### src/rtl/TriggerTypes.sv
// Shared trigger-protocol types: responder return codes and responder FSM states.
// Latency: n/a (types only).
// Backpressure: n/a (types only).
package TriggerTypes;

  // Return codes reported on ap_return; 32 bits wide so they drop straight onto the bus.
  typedef enum logic [31:0] {
    EXECUTED    = 32'd1,
    WAIT_INPUT  = 32'd2,
    WAIT_OUTPUT = 32'd3
  } ret_code_e;

  // Actor responder control states.
  typedef enum logic [2:0] {
    ST_IDLE,
    ST_EVAL,
    ST_FIRE,
    ST_WAIT_ACT,
    ST_SETTLE,
    ST_DONE
  } resp_state_e;

endpackage

### src/rtl/actor_fire_predicate.sv
// Firing-rule predicates: every input has enough tokens, every output has enough space.
// Latency: purely combinational, zero cycles.
// Backpressure: none; the caller decides when to sample the result.
//
// Ports:
//   in_count/in_need   : packed per-input token counts and per-firing consumption (need 0 = port not required)
//   out_space/out_need : packed per-output free slots and per-firing production
//   in_ok/out_ok       : unsigned >= test ANDed across all ports
module actor_fire_predicate #(
  parameter int NUM_INPUTS  = 2,
  parameter int NUM_OUTPUTS = 1,
  parameter int CNT_W       = 16
) (
  input  logic [NUM_INPUTS*CNT_W-1:0]  in_count,
  input  logic [NUM_INPUTS*CNT_W-1:0]  in_need,
  input  logic [NUM_OUTPUTS*CNT_W-1:0] out_space,
  input  logic [NUM_OUTPUTS*CNT_W-1:0] out_need,
  output logic                         in_ok,
  output logic                         out_ok
);

  always_comb begin
    in_ok = 1'b1;
    for (int i = 0; i < NUM_INPUTS; i++) begin
      if (in_count[i*CNT_W +: CNT_W] < in_need[i*CNT_W +: CNT_W]) begin
        in_ok = 1'b0;
      end
    end
  end

  always_comb begin
    out_ok = 1'b1;
    for (int j = 0; j < NUM_OUTPUTS; j++) begin
      if (out_space[j*CNT_W +: CNT_W] < out_need[j*CNT_W +: CNT_W]) begin
        out_ok = 1'b0;
      end
    end
  end

endmodule

### src/rtl/actor_responder.sv
// Actor-side responder: on launch, fires the action kernel while the firing rules pass, then reports a return code.
// Latency: 2 cycles launch-to-done with no firing; each firing adds at least 3 cycles (FIRE, SETTLE, EVAL).
// Backpressure: action_start is held until action_ready; ap_start is only accepted in IDLE.
//
// Ports:
//   ap_clk/ap_rst                  : clock, synchronous active-high reset
//   ap_start/ap_done/ap_ready/ap_idle/ap_return : trigger-side ap_ctrl_hs handshake and 32-bit return code
//   in_count/in_need/out_space/out_need         : FIFO occupancy and per-firing token requirements
//   action_start/action_ready/action_done       : kernel launch handshake
//   total_firings                  : wrapping count of firings since reset
module actor_responder
  import TriggerTypes::*;
#(
  parameter int NUM_INPUTS  = 2,
  parameter int NUM_OUTPUTS = 1,
  parameter int CNT_W       = 16,
  parameter int MAX_FIRINGS = 16
) (
  input  logic                         ap_clk,
  input  logic                         ap_rst,
  input  logic                         ap_start,
  output logic                         ap_done,
  output logic                         ap_ready,
  output logic                         ap_idle,
  output logic [31:0]                  ap_return,
  input  logic [NUM_INPUTS*CNT_W-1:0]  in_count,
  input  logic [NUM_INPUTS*CNT_W-1:0]  in_need,
  input  logic [NUM_OUTPUTS*CNT_W-1:0] out_space,
  input  logic [NUM_OUTPUTS*CNT_W-1:0] out_need,
  output logic                         action_start,
  input  logic                         action_ready,
  input  logic                         action_done,
  output logic [31:0]                  total_firings
);

  localparam int                 FIRED_W   = $clog2(MAX_FIRINGS + 1);
  localparam logic [FIRED_W-1:0] FIRED_MAX = FIRED_W'(MAX_FIRINGS);

  resp_state_e        state_q, state_d;
  logic [FIRED_W-1:0] fired_q, fired_d;
  logic [31:0]        total_q, total_d;
  logic [31:0]        ret_q, ret_d;
  logic               in_ok, out_ok;
  logic               fire_ack;

  actor_fire_predicate #(
    .NUM_INPUTS (NUM_INPUTS),
    .NUM_OUTPUTS(NUM_OUTPUTS),
    .CNT_W      (CNT_W)
  ) u_pred (
    .in_count (in_count),
    .in_need  (in_need),
    .out_space(out_space),
    .out_need (out_need),
    .in_ok    (in_ok),
    .out_ok   (out_ok)
  );

  // A kernel completion only counts while a firing is outstanding; stray dones are dropped.
  assign fire_ack = ((state_q == ST_FIRE) && action_ready && action_done) ||
                    ((state_q == ST_WAIT_ACT) && action_done);

  always_ff @(posedge ap_clk) begin
    if (ap_rst) begin
      state_q <= ST_IDLE;
      fired_q <= '0;
      total_q <= '0;
      ret_q   <= '0;
    end else begin
      state_q <= state_d;
      fired_q <= fired_d;
      total_q <= total_d;
      ret_q   <= ret_d;
    end
  end

  always_comb begin
    state_d = state_q;
    fired_d = fired_q;
    total_d = total_q;
    ret_d   = ret_q;
    unique case (state_q)
      ST_IDLE: begin
        if (ap_start) begin
          state_d = ST_EVAL;
          fired_d = '0;
        end
      end
      ST_EVAL: begin
        if (fired_q == FIRED_MAX) begin
          state_d = ST_DONE;
          ret_d   = EXECUTED;
        end else if (in_ok && out_ok) begin
          state_d = ST_FIRE;
        end else begin
          state_d = ST_DONE;
          // Any progress this invocation wins; otherwise starvation outranks back-pressure.
          if (fired_q != '0)  ret_d = EXECUTED;
          else if (!in_ok)    ret_d = WAIT_INPUT;
          else                ret_d = WAIT_OUTPUT;
        end
      end
      ST_FIRE: begin
        if (action_ready) begin
          state_d = action_done ? ST_SETTLE : ST_WAIT_ACT;
        end
      end
      ST_WAIT_ACT: begin
        if (action_done) state_d = ST_SETTLE;
      end
      // Gives the FIFOs one cycle to reflect the firing before predicates are re-sampled.
      ST_SETTLE: state_d = ST_EVAL;
      ST_DONE:   state_d = ST_IDLE;
      default:   state_d = ST_IDLE;
    endcase
    // FIRE is only entered with fired_q < MAX_FIRINGS, so this cannot wrap.
    if (fire_ack) begin
      fired_d = fired_q + FIRED_W'(1);
      total_d = total_q + 32'd1;
    end
  end

  always_comb begin
    ap_done       = (state_q == ST_DONE);
    ap_ready      = ap_done;
    ap_idle       = (state_q == ST_IDLE);
    action_start  = (state_q == ST_FIRE);
    ap_return     = ret_q;
    total_firings = total_q;
  end

endmodule

### config.mk
export PLATFORM = ihp-sg13g2
export DESIGN_NAME = actor_responder
export DESIGN_NICKNAME = d
export VERILOG_FILES = /design/src/rtl/TriggerTypes.sv /design/src/rtl/actor_fire_predicate.sv /design/src/rtl/actor_responder.sv
export SDC_FILE = /design/constraint.sdc
export NUM_CORES = 1
export LEC_CHECK = 0
export ABC_AREA = 1
export BUFFER_PORTS_ARGS = -buffer_cell sg13g2_buf_2
export CAP_MARGIN = 20
export CORE_UTILIZATION = 25
export DETAILED_ROUTE_END_ITERATION = 16
export GPL_ROUTABILITY_DRIVEN = 1
export GPL_TIMING_DRIVEN = 0
export HOLD_SLACK_MARGIN = 0.03
export SYNTH_ARGS = -nofsm -noshare
export SYNTH_HDL_FRONTEND = slang
export SYNTH_HIERARCHICAL = 1
export SYNTH_SLANG_ARGS = --single-unit
### constraint.sdc
create_clock -name ap_clk -period 1.3 [get_ports ap_clk]
set_input_delay 0.13 -clock ap_clk [delete_from_list [all_inputs] [get_ports ap_clk]]
set_output_delay 0.13 -clock ap_clk [all_outputs]
set_load 0.02 [all_outputs]
==> After elaboration in Yosys (flattened, before gate mapping) <==
Index checks and enable logic that the tools add are counted.
{ "totals": {"register_bits": 72, "input_bits": 101, "output_inout_bits": 68, "elab_cells": 48} }
{ "op_classes": {"addsub": 2, "order_cmp": 3, "n_eq_ne": 10, "mux": 17, "reduce_logical": 12} }
{ "ops": {"columns": ["cell", "count"], "rows": [
  ["$mux 32", 2],
  ["$lt 16x16->1", 3],
  ["$add 32x1->32 const B", 1],
  ["$mux 3", 6],
  ["$mux 5", 3],
  ["$pmux 3 s5", 1],
  ["$eq 3x2->1 const B", 2],
  ["$eq 3x3->1 const B", 2],
  ["$ne 2x2->1 const B", 3],
  ["$add 5x1->5 const B", 1],
  ["$eq 5x5->1 const B", 1],
  ["$reduce_bool 5->1", 1],
  ["$logic_and 1x1->1", 4],
  ["$mux 1", 4],
  ["$reduce_and 2->1", 2],
  ["$reduce_bool 2->1", 2],
  ["$eq 3x1->1 const B", 1],
  ["$logic_not 3->1", 1],
  ["$reduce_and 3->1", 1],
  ["$mux 2", 1],
  ["$ne 2x1->1 const B", 1],
  ["$logic_or 1x1->1", 1]
]} }

==> Longest topological paths before layout <==
Gate-level depths: netlist of run 1.
{ "logic_depth": {"depth_word": 7, "ltp_mapped": 20, "mapped_depth_nobuf": 20} }

==> Modules after synthesis <==
The synthesis of run 1 kept the hierarchy.
{ "modules_own_cells": {"columns": ["module", "instances", "cells_each", "area_each_um2", "seq_area_each_um2"], "rows": [
  ["actor_responder", 1, 299, 4122.3, 2057.5],
  ["actor_fire_predicate", 1, 196, 1701.1, 0.0]
]} }

==> Worst setup path after synthesis of run 1 <==
OpenSTA, ideal clock, no wires.
{ "synth_timing": {"kind": "reg-to-reg", "startpoint": "register total_q[19], in the netlist total_firings[19]", "endpoint": "register total_q[31], in the netlist total_firings[31]", "setup_time_ps": 121, "arrival_time_ps": 1208, "required_ps": 1179, "path_slack_ps": -29, "path_stages_with_launch": 12, "n_path_buf": 0, "period_less_slack_ps": 1329, "path_cell_list": "dfrbpq_1 > nand2_1 > nor2_2 > nand2_1 > nor2_1 > nand3_1 > nor2_1 > nand2_2 > nor3_2 > nand3_1 > nor2b_1 > nor2_1"} }
{ "synth_between": {"elab_chain_cells": 1} }
{ "synth_lines": {"columns": ["item", "line_no", "rtl"], "rows": [
  ["from (decl)", "actor_responder.sv:41", "logic [31:0] total_q, total_d;"],
  ["from (signal assigned)", "actor_responder.sv:72", "total_q <= total_d;"],
  ["$add 32x1->32", "actor_responder.sv:119", "total_d = total_q + 32'd1;"]
]} }
No other way between the ends.
A chain may end at the register's enable or synchronous reset.

==> Worst setup path in the final report of run 1 <==
{ "layout_timing": {"startpoint": "register state_q[1]", "endpoint": "register total_q[20], in the netlist total_firings[20]"} }
{ "layout_between": {"elab_chain_cells": 4, "elab_cells_between_ends": 6, "cone_classes": "eq/ne (2); reduce/logical (4)"} }
{ "layout_lines": {"columns": ["item", "line_no", "rtl"], "rows": [
  ["from (decl)", "actor_responder.sv:39", "resp_state_e state_q, state_d;"],
  ["from (signal assigned)", "actor_responder.sv:70", "state_q <= state_d;"],
  ["$eq 3x2->1", "actor_responder.sv:60", "assign fire_ack = ((state_q == ST_FIRE) && action_ready && action_done) ||"],
  ["$logic_and 1x1->1 (2 in a row)", "actor_responder.sv:60", null],
  ["$logic_or 1x1->1 (*)", "actor_responder.sv:60", null]
]} }
Every way passes the cells marked *; elsewhere a longest branch is shown, timed or not.

==> results of run 1 <==
Yosys cell counts, types with 2 or more instances:
library cell / instances
inv_1: 88
nor2_1: 59
nand2_1: 54
dfrbpq_1: 42
nor3_1: 37
buf_1: 35
a22oi_1: 21
nand2_2: 20
a21oi_1: 16
o21ai_1: 16
nand2b_1: 15
nand3_1: 14
nand4_1: 11
nor2_2: 11
inv_2: 10
nor2b_1: 9
nor3_2: 9
and2_1: 5
a21oi_2: 4
a221oi_1: 4
inv_4: 3
nand3b_1: 2
worst max-delay path by stage:
stage                                endpoint  slack (ns)                     startpoint
2_1_floorplan  total_firings[19]$_SDFFE_PP0P_      -0.004  total_firings[3]$_SDFFE_PP0P_
3_3_place_gp   total_firings[20]$_SDFFE_PP0P_       -0.35        state_q[2]$_SDFFE_PP0P_
3_5_place_dp   total_firings[20]$_SDFFE_PP0P_       -0.38        state_q[2]$_SDFFE_PP0P_
4_1_cts        total_firings[20]$_SDFFE_PP0P_       -0.08        state_q[2]$_SDFFE_PP0P_
5_1_grt        total_firings[18]$_SDFFE_PP0P_       -0.16        state_q[1]$_SDFFE_PP0P_
6_report       total_firings[20]$_SDFFE_PP0P_       -0.06        state_q[1]$_SDFFE_PP0P_
sequential cells by signal (all words and copies together) (netlist names):
name           flops
ap_return          2
fired_q            5
state_q            3
total_firings     32
what timing repair did:
item	in CTS	in global routing
setup buffers	36	19
gates resized for setup	33	31
setup endpoints to repair	17	27
pin swaps	18	35
metal layers:
metal   part of all wire [%]  global-route usage (%)
Metal4                   1.2                       0
Metal3                    39                    7.98
Metal5                     0                       0
Metal2                    60                    14.3
worst max-delay path: stages (launching register included):
cell      delay (ns)
dfrbpq_2        0.21
nand3_1         0.12
nor3_2          0.15
nand4_1         0.16
nor3_2          0.12
nand4_1         0.13
buf_4           0.13
nor3_2          0.10
nor2_2          0.05
nor2_2          0.05
through the flow:
stage | power (mW) | area, sq um
final | 3.61 | 8510
after global routing | 3.78 | 8510
after CTS | 3.52 | 8280
after detailed placement | 2.59 | 7630
after global placement | 2.58 | 7600
after floorplan | 2.34 | 6340
area by class of cell:
cell class                      instances  share of cell area, %
Buffer                                 35                   2.99
Clock buffer                            9                   2.50
Clock inverter                          6                  0.384
Inverter                              101                   7.02
Multi-Input combinational cell        314                   36.3
Sequential cell                        42                   24.4
Tie cell                               72                   6.14
Timing Repair Buffer                  192                   20.2
logic make-up (layout without fill, tap and decap cells):
| kind of cell | count (synthesis) | count (layout) | share of synthesized area (%) |
|---|---|---|---|
| compound gates | 62 | 62 | 11.1 |
| other cells | 2 | 72 | 0.249 |
| flops | 42 | 42 | 35.3 |
| xor+xnor | 1 | 1 | 0.249 |
| simple gates | 251 | 251 | 38.5 |
| buf+inv | 137 | 343 | 14.6 |
where the power goes:
part	switching, mW	total (mW)	internal (mW)
Sequential	0.0361	1.89	1.85
Combinational	0.475	0.844	0.369
Clock	0.356	0.879	0.522
==> results by group, run 1 <==
Finish
  • Post-layout util: 37.0%
  • Area of the multi-input gates: 3090 sq um
  • # fillers: 1,592
  • N_diodes: 0
  • Layout Cells excl Fill: 771
  • Layout Area Growth over Synthesis: 46.0%
  • Fin nets: 868
  • Sequential cell area: 2080 sq um
  • Commonest non-fill, non-tap cell in the layout: buf_2
  • Commonest non-fill, non-tap cells in the layout: buf_2, inv_1, buf_1
  • Fraction of layout cells with a size suffix above 1: 35.3%

STA
  • Setup Total Neg Slack: -0.308 ns
  • Final hold violation count: 0
  • Achievable Freq: 0.737 GHz
  • Crit path time final: 1.36 ns
  • Setup violators final: 9
  • Worst Skew: 0.00217 ns
  • RSZ-0062 raised after global routing: true
  • Fin crit share: 104%
  • Worst hold slack: 0.162 ns
  • Slew Viols, Final: 0
  • Setup slack after layout: -0.0562 ns
  • Max-fanout violation count: 0
  • Worst-Margin Slew: 0.274 ns
  • Rel. slew slack: 89.1%

Synth
  • Yosys warns: 4
  • #FFs+latches synth: 42
  • Avg Synthesized Cell Area: 11.8 sq um
  • Area leader, netlist: dfrbpq_1
  • Post-synthesis cell count: 495
  • Synthesized cell area: 5820 sq um
  • Seq/Total Area, Yosys: 35.3%
  • Post-synthesis cell type count: 32
  • Top FF cell, synth: dfrbpq_1
  • Synth area leaders: dfrbpq_1, inv_1, nor2_1, nand2_1, nor3_1
  • Share of the synthesized area in the top cell type: 35.3%

Setup path
  • Worst setup EP type: flop
  • Arrival time at the worst endpoint: 1.41 ns
  • R2r endpoint: total_firings[20]$_SDFFE_PP0P_
  • Worst R2R Setup Slack: -0.06 ns
  • Worst path required time: 1.35 ns
  • FF-to-FF path depth: 9
  • Reg2reg start: state_q[1]$_SDFFE_PP0P_
  • Startpoint Class: flop
  • CP Max Fanout: 6
  • Critical path type: flop to flop

Outcome
  • Failing checks: setup timing
  • Status: finished, violations left

Clock tree
  • CTS H-tree lvls: 3
  • Worst-path clk slew: 0.03 ns
  • Total clock sinks: 42
  • CTS tree: built
  • Hold Buf Count CTS: 0
  • Num CTS Buffers: 9
  • Worst skew pair latency: 0.17 ns
  • Clock Root Buffer: buf_8
  • CTS Buffer Depth: 2

Global routing
  • Global-route usage over all layers: 5.40%
  • Antenna violations before repair: 0
  • First-pass GRT wire length: 22,300 um
  • Largest net degree at the start of global routing: 9
  • GRT overflow: 0
  • Vias in the first global route: 3,617

Power
  • Power per cell area: 425 nW/um^2
  • Pleak: 932 nW
  • Peak supply drop: 6.87 mV

Route
  • DR vias: 3,514
  • Final WL: 14,600 um
  • Post-route ant nets: 0
  • Metal4 WL: 173 um
  • Initial DRC Count: 155
  • WL/cell: 18.9 um
  • Vias/cell: 4.56
  • Metal3 Wirelength: 5660 um
  • DR DRC count: 0
  • Metal2 wire length: 8740 um
  • Drt pass-1 iters: 4

Placement
  • Detail Placement HPWL: 11,900 um
  • Gpl congestion: 0.538
  • IO buf count: 138
  • Placed Cells: 708
  • Place WS: -0.375 ns

Min path
  • Hold Path Cell Cnt: 3
  • Path category of the worst min-delay check: input port to flop
  • Worst Hold Launch: ap_start
  • Worst Hold End: state_q[1]$_SDFFE_PP0P_

Floorplan
  • Die area: 35,200 sq um
  • IO Pins: 169
  • Site Rows: 40
  • Die width: 188 um
  • Tap cells: 0
  • Core ar.: 23,000 sq um
  • Initial core utilization: 25.3%
  • Die boundary height: 188 um

Run
  • Max Cap Viol: 0
(Power assumes the default switching activity.)
==> run 2, diff against run 1 <==
Settings changed: BUFFER_PORTS_ARGS -buffer_cell sg13g2_buf_2 to not set, CORE_MARGIN set to 25, DONT_BUFFER_PORTS set to 1, TNS_END_PERCENT set to 50.
==> run 2 against run 1 <==
Net effect: count of clock-buffer cells in the layout increased by 1; worst setup slack got worse by 0.058 ns; largest cell class unchanged; die area increased by 17%; global-route usage decreased by 0.78 points; critical path depth increased by 2; sequential share of layout area increased by 4.7 points; the flow still finishes with violations (setup timing); clock skew about the same; non-clock buffer count decreased by 145; cell count decreased by 19%.
==> results by group, run 2 (synthesized netlist as in run 1, its figures left out) <==
Min path
  • Hold Path Cell Cnt: 2
  • Worst Hold Launch: ap_start
  • Worst Hold End: state_q[1]$_SDFFE_PP0P_
  • Path category of the worst min-delay check: input port to flop

STA
  • RSZ-0062 raised after global routing: true
  • Setup violators final: 16
  • Setup slack after layout: -0.114 ns
  • Max-fanout violation count: 0
  • Slew Viols, Final: 0
  • Fin crit share: 109%
  • Crit path time final: 1.41 ns
  • Worst Skew: 0.00248 ns
  • Setup Total Neg Slack: -1.01 ns
  • Achievable Freq: 0.707 GHz
  • Final hold violation count: 0
  • Rel. slew slack: 79.8%
  • Worst-Margin Slew: 0.507 ns

Route
  • Initial DRC Count: 128
  • Final WL: 14,700 um
  • Vias/cell: 4.90
  • DR vias: 3,074
  • WL/cell: 23.4 um
  • DR DRC count: 0
  • Drt pass-1 iters: 4
  • Post-route ant nets: 0

Floorplan
  • Site Rows: 39
  • Die boundary height: 203 um
  • IO Pins: 169
  • Die area: 41,100 sq um
  • Tap cells: 0
  • Initial core utilization: 26.0%
  • Die width: 203 um
  • Core ar.: 22,400 sq um

Placement
  • Placed Cells: 570
  • Detail Placement HPWL: 12,300 um
  • IO buf count: 0
  • Gpl congestion: 0.529

Power
  • Total power: 3.36 mW
  • Peak supply drop: 6.13 mV
  • Psw: 0.779 mW
  • Pleak: 968 nW
  • Power per cell area: 466 nW/um^2
  • Sw frac: 23.2%
  • Clock power frac: 26.3%
  • Combinational power share: 16.7%
  • Seq pwr share: 57.0%
  • Pint: 2.58 mW

Clock tree
  • Worst skew pair latency: 0.17 ns
  • Num CTS Buffers: 9
  • Worst-path clk slew: 0.03 ns
  • Total clock sinks: 42
  • CTS Buffer Depth: 2
  • Hold Buf Count CTS: 0
  • CTS H-tree lvls: 3
  • CTS tree: built
  • Clock Root Buffer: buf_8

Outcome
  • Status: finished, violations left
  • Failing checks: setup timing

Finish
  • Layout Cells excl Fill: 627
  • Fin nets: 723
  • N_diodes: 0
  • Post-layout util: 32.1%
  • Commonest non-fill, non-tap cell in the layout: inv_1
  • Layout Area Growth over Synthesis: 23.8%
  • Fraction of layout cells with a size suffix above 1: 23.1%
  • Max reg flops: 32
  • Commonest non-fill, non-tap cells in the layout: inv_1, buf_1, nor2_1

Global routing
  • Global-route usage over all layers: 4.62%
  • GRT overflow: 0
  • First-pass GRT wire length: 21,400 um
  • Antenna violations before repair: 0
  • Vias in the first global route: 3,168
  • Largest net degree at the start of global routing: 9

Run
  • Max Cap Viol: 0

Setup path
  • Startpoint Class: flop
  • Reg2reg start: state_q[2]$_SDFFE_PP0P_
  • Worst path required time: 1.36 ns
  • Arrival time at the worst endpoint: 1.47 ns
  • CP Max Fanout: 6
  • FF-to-FF path depth: 11
  • Critical path type: flop to flop
  • R2r endpoint: total_firings[23]$_SDFFE_PP0P_
  • Worst R2R Setup Slack: -0.11 ns
  • Worst setup EP type: flop
[run 2: changes by cell type in the layout (fill, tap and decap cells not counted), sizes merged]
cell  change
buf     -144
[run 2: worst max-delay path by stage]
stage,from,depth (start not counted),slack [ns],endpoint
after global placement,state_q[2]$_SDFFE_PP0P_,9,-0.36,total_firings[20]$_SDFFE_PP0P_
after detailed placement,state_q[2]$_SDFFE_PP0P_,9,-0.36,total_firings[20]$_SDFFE_PP0P_
after global routing,state_q[2]$_SDFFE_PP0P_,11,-0.25,total_firings[13]$_SDFFE_PP0P_
after CTS,total_firings[17]$_SDFFE_PP0P_,12,-0.12,total_firings[31]$_SDFFE_PP0P_
final,state_q[2]$_SDFFE_PP0P_,11,-0.11,total_firings[23]$_SDFFE_PP0P_
after floorplan,total_firings[3]$_SDFFE_PP0P_,9,-0.004,total_firings[19]$_SDFFE_PP0P_
[run 2: power groups by stage]
stage	Clock, mW	Combinational, mW	Sequential (mW)
2_1_floorplan	0	0.426	1.91
3_3_place_gp	0	0.502	1.93
3_5_place_dp	0	0.509	1.93
4_1_cts	0.910	0.532	1.92
5_1_grt	0.951	0.643	1.92
6_report	0.885	0.561	1.91
[run 2: repair_timing]
action	CTS	global route
gates resized for setup	33	42
setup endpoints to repair	21	35
pin swaps	15	29
setup buffers	35	16
[run 2: area by class of cell]
class                   count  area, sq um
multi-input cells         314         3080
flip-flops and latches     42         2100
tie cells                  72          523
clock buffers              10          220
repair buffers             46          381
fillers                  1563        15200
inverters                 101          597
clock inverters             6         32.7
plain buffers              36          278
[run 2: routing by layer]
| layer | vias up | GRT usage [%] | wire, um |
|---|---|---|---|
| Metal5 | - | 0 | 0 |
| Metal4 | 0 | 0.0528 | 156 |
| Metal3 | 32 | 6.94 | 5880 |
| Metal2 | 1278 | 12.0 | 8650 |
| Metal1 | 1764 | - | - |
[run 2: per-stage QoR]
step / instance area [sq um] / setup WS [ns] / hold slack, ns
3_3_place_gp: 6340 / -0.356 / 0.273
4_1_cts: 7050 / -0.124 / 0.0976
2_1_floorplan: 6340 / -0.00355 / 0.259
5_1_grt: 7210 / -0.246 / 0.117
3_5_place_dp: 6380 / -0.358 / 0.286
6_report: 7210 / -0.114 / 0.104
[run 2: worst max-delay path: stages, from the launching register on]
cell	delay, ns
dfrbpq_2	0.20
inv_4	0.03
nand3_1	0.11
nor3_2	0.15
buf_1	0.11
nand4_1	0.13
nor3_2	0.13
nand4_1	0.12
buf_4	0.14
nor3_2	0.08
nor2_1	0.06
nor2_2	0.04
